**config.mk**
```make
export PLATFORM = ihp-sg13g2
export DESIGN_NAME = branch_resolve_unit
export DESIGN_NICKNAME = d
export VERILOG_FILES = /design/src/rtl/branch_resolve_unit_pkg.sv /design/src/rtl/branch_resolve_unit_btb.sv /design/src/rtl/branch_resolve_unit.sv
export SDC_FILE = /design/constraint.sdc
export NUM_CORES = 2
export LEC_CHECK = 0
export BUFFER_PORTS_ARGS = -buffer_cell sg13g2_buf_2
export CELL_PAD_IN_SITES_DETAIL_PLACEMENT = 0
export CELL_PAD_IN_SITES_GLOBAL_PLACEMENT = 2
export CORE_UTILIZATION = 50
export DETAILED_ROUTE_END_ITERATION = 7
export PLACE_DENSITY_LB_ADDON = 0.25
export SLEW_MARGIN = 10
export SYNTH_ARGS = -nofsm -noshare
export SYNTH_HDL_FRONTEND = slang
export SYNTH_SLANG_ARGS = --single-unit
export TNS_END_PERCENT = 100
```
**constraint.sdc**
```tcl
create_clock -name clk -period 7.9 [get_ports clk]
set_input_delay 2.37 -clock clk [delete_from_list [all_inputs] [get_ports clk]]
set_output_delay 2.37 -clock clk [all_outputs]
set_load 0.1 [all_outputs]
```
**src/rtl/branch_resolve_unit_pkg.sv**
```systemverilog
// branch_resolve_unit_pkg: shared predictor types and the 2-bit counter update rule.
package branch_resolve_unit_pkg;
  typedef logic [1:0] pht_counter_t;
  localparam pht_counter_t PHT_INIT = 2'b01;
  function automatic pht_counter_t pht_update(input pht_counter_t c, input logic taken);
    return taken ? (c == 2'b11 ? c : c + 2'b01) : (c == 2'b00 ? c : c - 2'b01);
  endfunction
endpackage

```
**src/rtl/branch_resolve_unit_btb.sv**
```systemverilog
// branch_resolve_unit_btb: direct-mapped BTB with registered, stallable, read-first lookup.
module branch_resolve_unit_btb
  import branch_resolve_unit_pkg::*;
#(
  parameter int ADDR_WIDTH = 32,
  parameter int ENTRIES = 32
) (
  input  logic                  clk,
  input  logic                  rst,
  input  logic                  stall,
  input  logic [ADDR_WIDTH-1:0] lookup_pc,
  input  logic                  wr_en,
  input  logic [ADDR_WIDTH-1:0] wr_pc,
  input  logic [ADDR_WIDTH-1:0] wr_target,
  output logic                  hit,
  output logic [ADDR_WIDTH-1:0] target
);
  localparam int IW = $clog2(ENTRIES);
  localparam int TW = ADDR_WIDTH - IW - 2;
  typedef struct packed {
    logic                  valid;
    logic [TW-1:0]         tag;
    logic [ADDR_WIDTH-1:0] target;
  } btb_entry_t;
  btb_entry_t mem [ENTRIES];
  btb_entry_t rd;
  logic [IW-1:0] rd_idx, wr_idx;
  logic rd_hit;
  logic unused_pc_bits;
  assign rd_idx = lookup_pc[IW+1:2];
  assign wr_idx = wr_pc[IW+1:2];
  assign rd = mem[rd_idx];
  assign rd_hit = rd.valid && rd.tag == lookup_pc[ADDR_WIDTH-1:IW+2];
  assign unused_pc_bits = ^{lookup_pc[1:0], wr_pc[1:0]};
  // Nonblocking write with a same-edge read gives read-first behaviour.
  always_ff @(posedge clk or negedge rst)
    if (!rst) begin
      for (int i = 0; i < ENTRIES; i++) mem[i] <= '0;
      hit <= 1'b0;
      target <= '0;
    end else begin
      if (wr_en) mem[wr_idx] <= '{1'b1, wr_pc[ADDR_WIDTH-1:IW+2], wr_target};
      if (!stall) begin
        hit <= rd_hit;
        target <= rd_hit ? rd.target : '0;
      end
    end
endmodule

```
**src/rtl/branch_resolve_unit.sv**
```systemverilog
// branch_resolve_unit: mispredict detection/redirect, PHT and BTB training and lookup.
// Optional performance counters are built when PERF_COUNTER_EN is defined.
module branch_resolve_unit
  import branch_resolve_unit_pkg::*;
#(
  parameter int ADDR_WIDTH = 32,
  parameter int PHT_ENTRIES = 64,
  parameter int BTB_ENTRIES = 32
) (
  input  logic                  clk,
  input  logic                  rst,
  input  logic                  stall,
  input  logic [ADDR_WIDTH-1:0] lookupPc,
  output logic                  isBranchTakenPredicted,
  output logic                  btbHit,
  output logic [ADDR_WIDTH-1:0] btbPredictedPc,
  input  logic                  resolveValid,
  input  logic                  resolveKill,
  input  logic [ADDR_WIDTH-1:0] resolvePc,
  input  logic                  resolveTaken,
  input  logic [ADDR_WIDTH-1:0] resolveTarget,
  input  logic                  predIsNextPcPredicted,
  input  logic                  predTaken,
  input  logic [ADDR_WIDTH-1:0] predNextPc,
  output logic [ADDR_WIDTH-1:0] irregPc,
  output logic                  flushReq,
  output logic [31:0]           mispredictCount,
  output logic [31:0]           branchCount
);
  localparam int PW = $clog2(PHT_ENTRIES);
  pht_counter_t pht [PHT_ENTRIES];
  logic [PW-1:0] res_idx, look_idx;
  logic accepted, mispredict;
  logic [ADDR_WIDTH-1:0] redirect_pc;
  assign res_idx = resolvePc[PW+1:2];
  assign look_idx = lookupPc[PW+1:2];
  assign accepted = resolveValid && !resolveKill;
  assign mispredict = predIsNextPcPredicted && predTaken
                    ? (!resolveTaken || resolveTarget != predNextPc)
                    : resolveTaken;
  assign redirect_pc = resolveTaken ? resolveTarget : resolvePc + ADDR_WIDTH'(4);
  always_ff @(posedge clk or negedge rst)
    if (!rst) begin
      for (int i = 0; i < PHT_ENTRIES; i++) pht[i] <= PHT_INIT;
      isBranchTakenPredicted <= 1'b0;
      irregPc <= '0;
      flushReq <= 1'b0;
    end else begin
      if (accepted) pht[res_idx] <= pht_update(pht[res_idx], resolveTaken);
      if (!stall) isBranchTakenPredicted <= pht[look_idx][1];
      irregPc <= accepted && mispredict ? redirect_pc : '0;
      flushReq <= accepted && mispredict;
    end
  branch_resolve_unit_btb #(.ADDR_WIDTH(ADDR_WIDTH), .ENTRIES(BTB_ENTRIES)) u_btb (
    .clk(clk),
    .rst(rst),
    .stall(stall),
    .lookup_pc(lookupPc),
    .wr_en(accepted && resolveTaken),
    .wr_pc(resolvePc),
    .wr_target(resolveTarget),
    .hit(btbHit),
    .target(btbPredictedPc)
  );
`ifdef PERF_COUNTER_EN
  always_ff @(posedge clk or negedge rst)
    if (!rst) begin
      branchCount <= '0;
      mispredictCount <= '0;
    end else begin
      if (accepted && branchCount != '1) branchCount <= branchCount + 32'd1;
      if (accepted && mispredict && mispredictCount != '1) mispredictCount <= mispredictCount + 32'd1;
    end
`else
  assign branchCount = '0;
  assign mispredictCount = '0;
`endif
endmodule

```
==> impl_metrics.yaml <==
detailed_routing:
  viasPerCell: 7.668
  ant_nets: 0
  vias: 57480
  wl_per_cell_um: 54.70
  drt_pass1_iterations: 5
  drc: 0
  drt-initial-drc-count: 2986
  wl_um: 410000
clock_tree:
  cts_max_level: 6
  cts_setup_buffers: 0
  cts_resized: 0
  clock_path_buffers: 4
  cts_tree: "done"
  cts_hold_buffers: 0
  cts.sinks: 2051
  root_buffer: "buf_16"
  cts_made_buffers: 338
  worstSkewPairLatency_ns: 0.46
  clk_pin_slew_worst_paths_ns: 0.02
place:
  gp_congestion: 0.4972
  portBuffers: 200
  place_hpwl_um: 302600
  placed_area_um2: 178900
  place_inst: 7138
power_and_ir_drop:
  powerDensity_nw_per_um2: 138.1
  vdd_drop_max_mv: 2.710
  power_frac_seq_pct: 57.7
  combPwrFrac_pct: 6.8
  leakagePower_nw: 11150
  swShare_pct: 16.38
  switchingPower_mw: 4.400
  intPower_mw: 22.45
  p_clk_share_pct: 35.5
synth:
  synth_cell_types: 35
  synth.top_cell.area_share_pct: 57.34
  yosys_register_bits: 2051
  netlist_area_um2: 175200
  ys_top_cells_by_area: "dfrbpq_1 (57%), mux2_1 (21%), mux4_1 (12%), buf_1 (1.7%), buf_2 (1.4%)"
  yosysWarnings: 1
  yosysSeqAreaShare_pct: 57.34
  synthCells: 6465
  avgSynthCellArea_um2: 27.10
  synth_top_cell_by_area: "dfrbpq_1"
die:
  die_area_um2: 393100
  rows: 156
  io_pins: 267
  die_h_um: 627.0
  well_tap_count: 0
  initial_core_util_pct: 50.25
  coreArea_um2: 348700
  chipWidth_um: 627.0
sta:
  fin_skew_ns: 0.01633
  slew_violations: 0
  finalHoldViolCount: 0
  fmax_ghz: 0.1736
  setup_tns_ns: 0
  rsz0062_at_grt: "false"
  period_share_pct: 72.91
  setup_viol: 0
  max_slew.worst_pin.slew_ns: 2.133
  fin_crit_ns: 5.760
  drv_fanout: 3
  holdWs_ns: 0.2844
  maxSlewHeadroom_pct: 14.91
global_route:
  antenna_found_initial: 12
  grtUsagemetal3_pct: 22.35
  grt_max_degree: 17
  grt_use_metal2_pct: 30.08
  grt_overflow: 0
  grt_pass1_wl_um: 574400
  gr-max-usage-layer: "Metal2"
  grt_pass1_vias: 62740
  grt.total_usage_pct: 13.03
  metal4_usage_pct: 0.1868
setup_path:
  endpoint_kind: "flip-flop"
  path_class: "input port to flip-flop"
  crit_required_ns: 8.22
  crit_path_start_kind: "input port"
  worstPathArrival_ns: 6.08
  cp_max_fo: 8
  slowest_delay_ns: 0.45
  path_cells: "buf_2, buf_1, buf_2, buf_1, buf_2, mux4_1, mux2_1, a22oi_1, nand2_1, xor2_1, nor4_1, nand4_1, or4_1, buf_4, buf_1, o21ai_1"
  cpMaxStageDelayCell: "or4_1"
layout:
  layoutNonFillerInstCount: 7496
  multi_input_area_um2: 67000
  nets: 7614
  drive_gt1_share_pct: 8.314
  layout_common_cells: "mux2_1 (2073), dfrbpq_1 (2051), buf_1 (1142)"
  synthToLayoutAreaGrowth_pct: 10.98
  fillerInstances: 16550
  layout_commonest_cell: "mux2_1"
  fin_util_pct: 55.77
  register_area_um2: 100500
  fin_area_um2: 194500
min_path:
  min_path_type: "flip-flop to flip-flop"
run_status:
  violations: "max-fanout violations"
  status: "complete, but fails checks"
job:
  maxCapViolCount: 0
## cell families after synthesis
kind of cell | count (synthesis) | synth area share [%]
xor+xnor | 79 | 0.6544
mux | 2605 | 33.03
compound gates | 225 | 1.237
buf+inv | 828 | 4.419
flops | 2051 | 57.34
simple gates | 676 | 3.310
other cells | 1 | 0.004142
## power groups by stage
stage / Combinational, mW / Clock (mW) / Sequential [mW]
CTS: 1.83 / 9.50 / 15.5
global placement: 1.80 / 0 / 15.6
detailed placement: 1.82 / 0 / 15.6
global route: 1.95 / 9.88 / 15.5
finish: 1.83 / 9.54 / 15.5
floorplan: 1.29 / 0 / 15.5
## synth_stat cells
cell	number
nor2_1	190
and3_2	1
xor2_1	37
nor4_1	32
mux4_1	532
nor3_1	60
dfrbpq_1	2051
xnor2_1	42
or2_1	44
or3_1	4
buf_1	402
buf_8	36
or4_1	11
nand2_1	141
a221oi_1	13
nand3b_1	4
buf_4	95
o21ai_1	83
nand4_1	21
nor2b_1	19
nor3_2	1
inv_1	20
nor4_2	2
and2_1	72
mux2_1	2073
tielo	1
buf_2	272
a21o_1	3
nand3_1	28
and4_1	4
nand2b_1	35
and3_1	7
a21oi_1	101
a22oi_1	25
inv_2	3
## final timing paths
kind                                   from          endpoint  slack [ns]  cells after the start
max                             lookupPc[2]   u_btb.target[3]        2.14                     16
min reg2reg                u_btb.target[20]  u_btb.target[20]        0.28                      2
max reg2reg                  u_btb.mem[578]   u_btb.target[3]        4.90                     11
min in group asynchronous               rst           pht[45]        2.43                      2
min                        u_btb.target[20]  u_btb.target[20]        0.28                      2
max in group asynchronous               rst  u_btb.target[28]        3.69                      9
## metal layers
metal / part of all wire [%] / vias up / routed length (um)
Metal5: 0.19 / - / 797
Metal4: 1.9 / 26 / 7598
Metal3: 47 / 818 / 193900
Metal2: 51 / 28940 / 207700
Metal1: - / 27700 / -
## per-stage QoR
step	setup slack (ns)	power, mW
after floorplan	3.715	16.80
after global placement	1.618	17.36
after detailed placement	1.623	17.41
after CTS	2.228	26.81
after global routing	2.050	27.37
final	2.140	26.86
## state kept, by name, summed over array words and instances (netlist names)
| name | flops |
|---|---|
| pht | 128 |
| u_btb.mem | 1856 |
| irregPc | 32 |
| u_btb.target | 32 |
| flushReq | 1 |
| u_btb.hit | 1 |
| isBranchTakenPredicted | 1 |
## critical path: cells and delay by family
kind | cells | cell delay [ns]
xor+xnor | 1 | 0.16
compound gates | 2 | 0.24
mux | 2 | 0.42
buf+inv | 7 | 1.59
simple gates | 4 | 1.27
## cell type report
| cell class | instances | share of cell area (%) |
|---|---|---|
| Tie cell | 64 | 0.2389 |
| Inverter | 23 | 0.06718 |
| Clock inverter | 2 | 0.008397 |
| Clock buffer | 341 | 7.954 |
| Sequential cell | 2051 | 51.67 |
| Multi-Input combinational cell | 3585 | 34.45 |
| Timing Repair Buffer | 1415 | 5.568 |
| Antenna cell | 15 | 0.04199 |
Note: power is estimated with default switching activity, not from simulation.
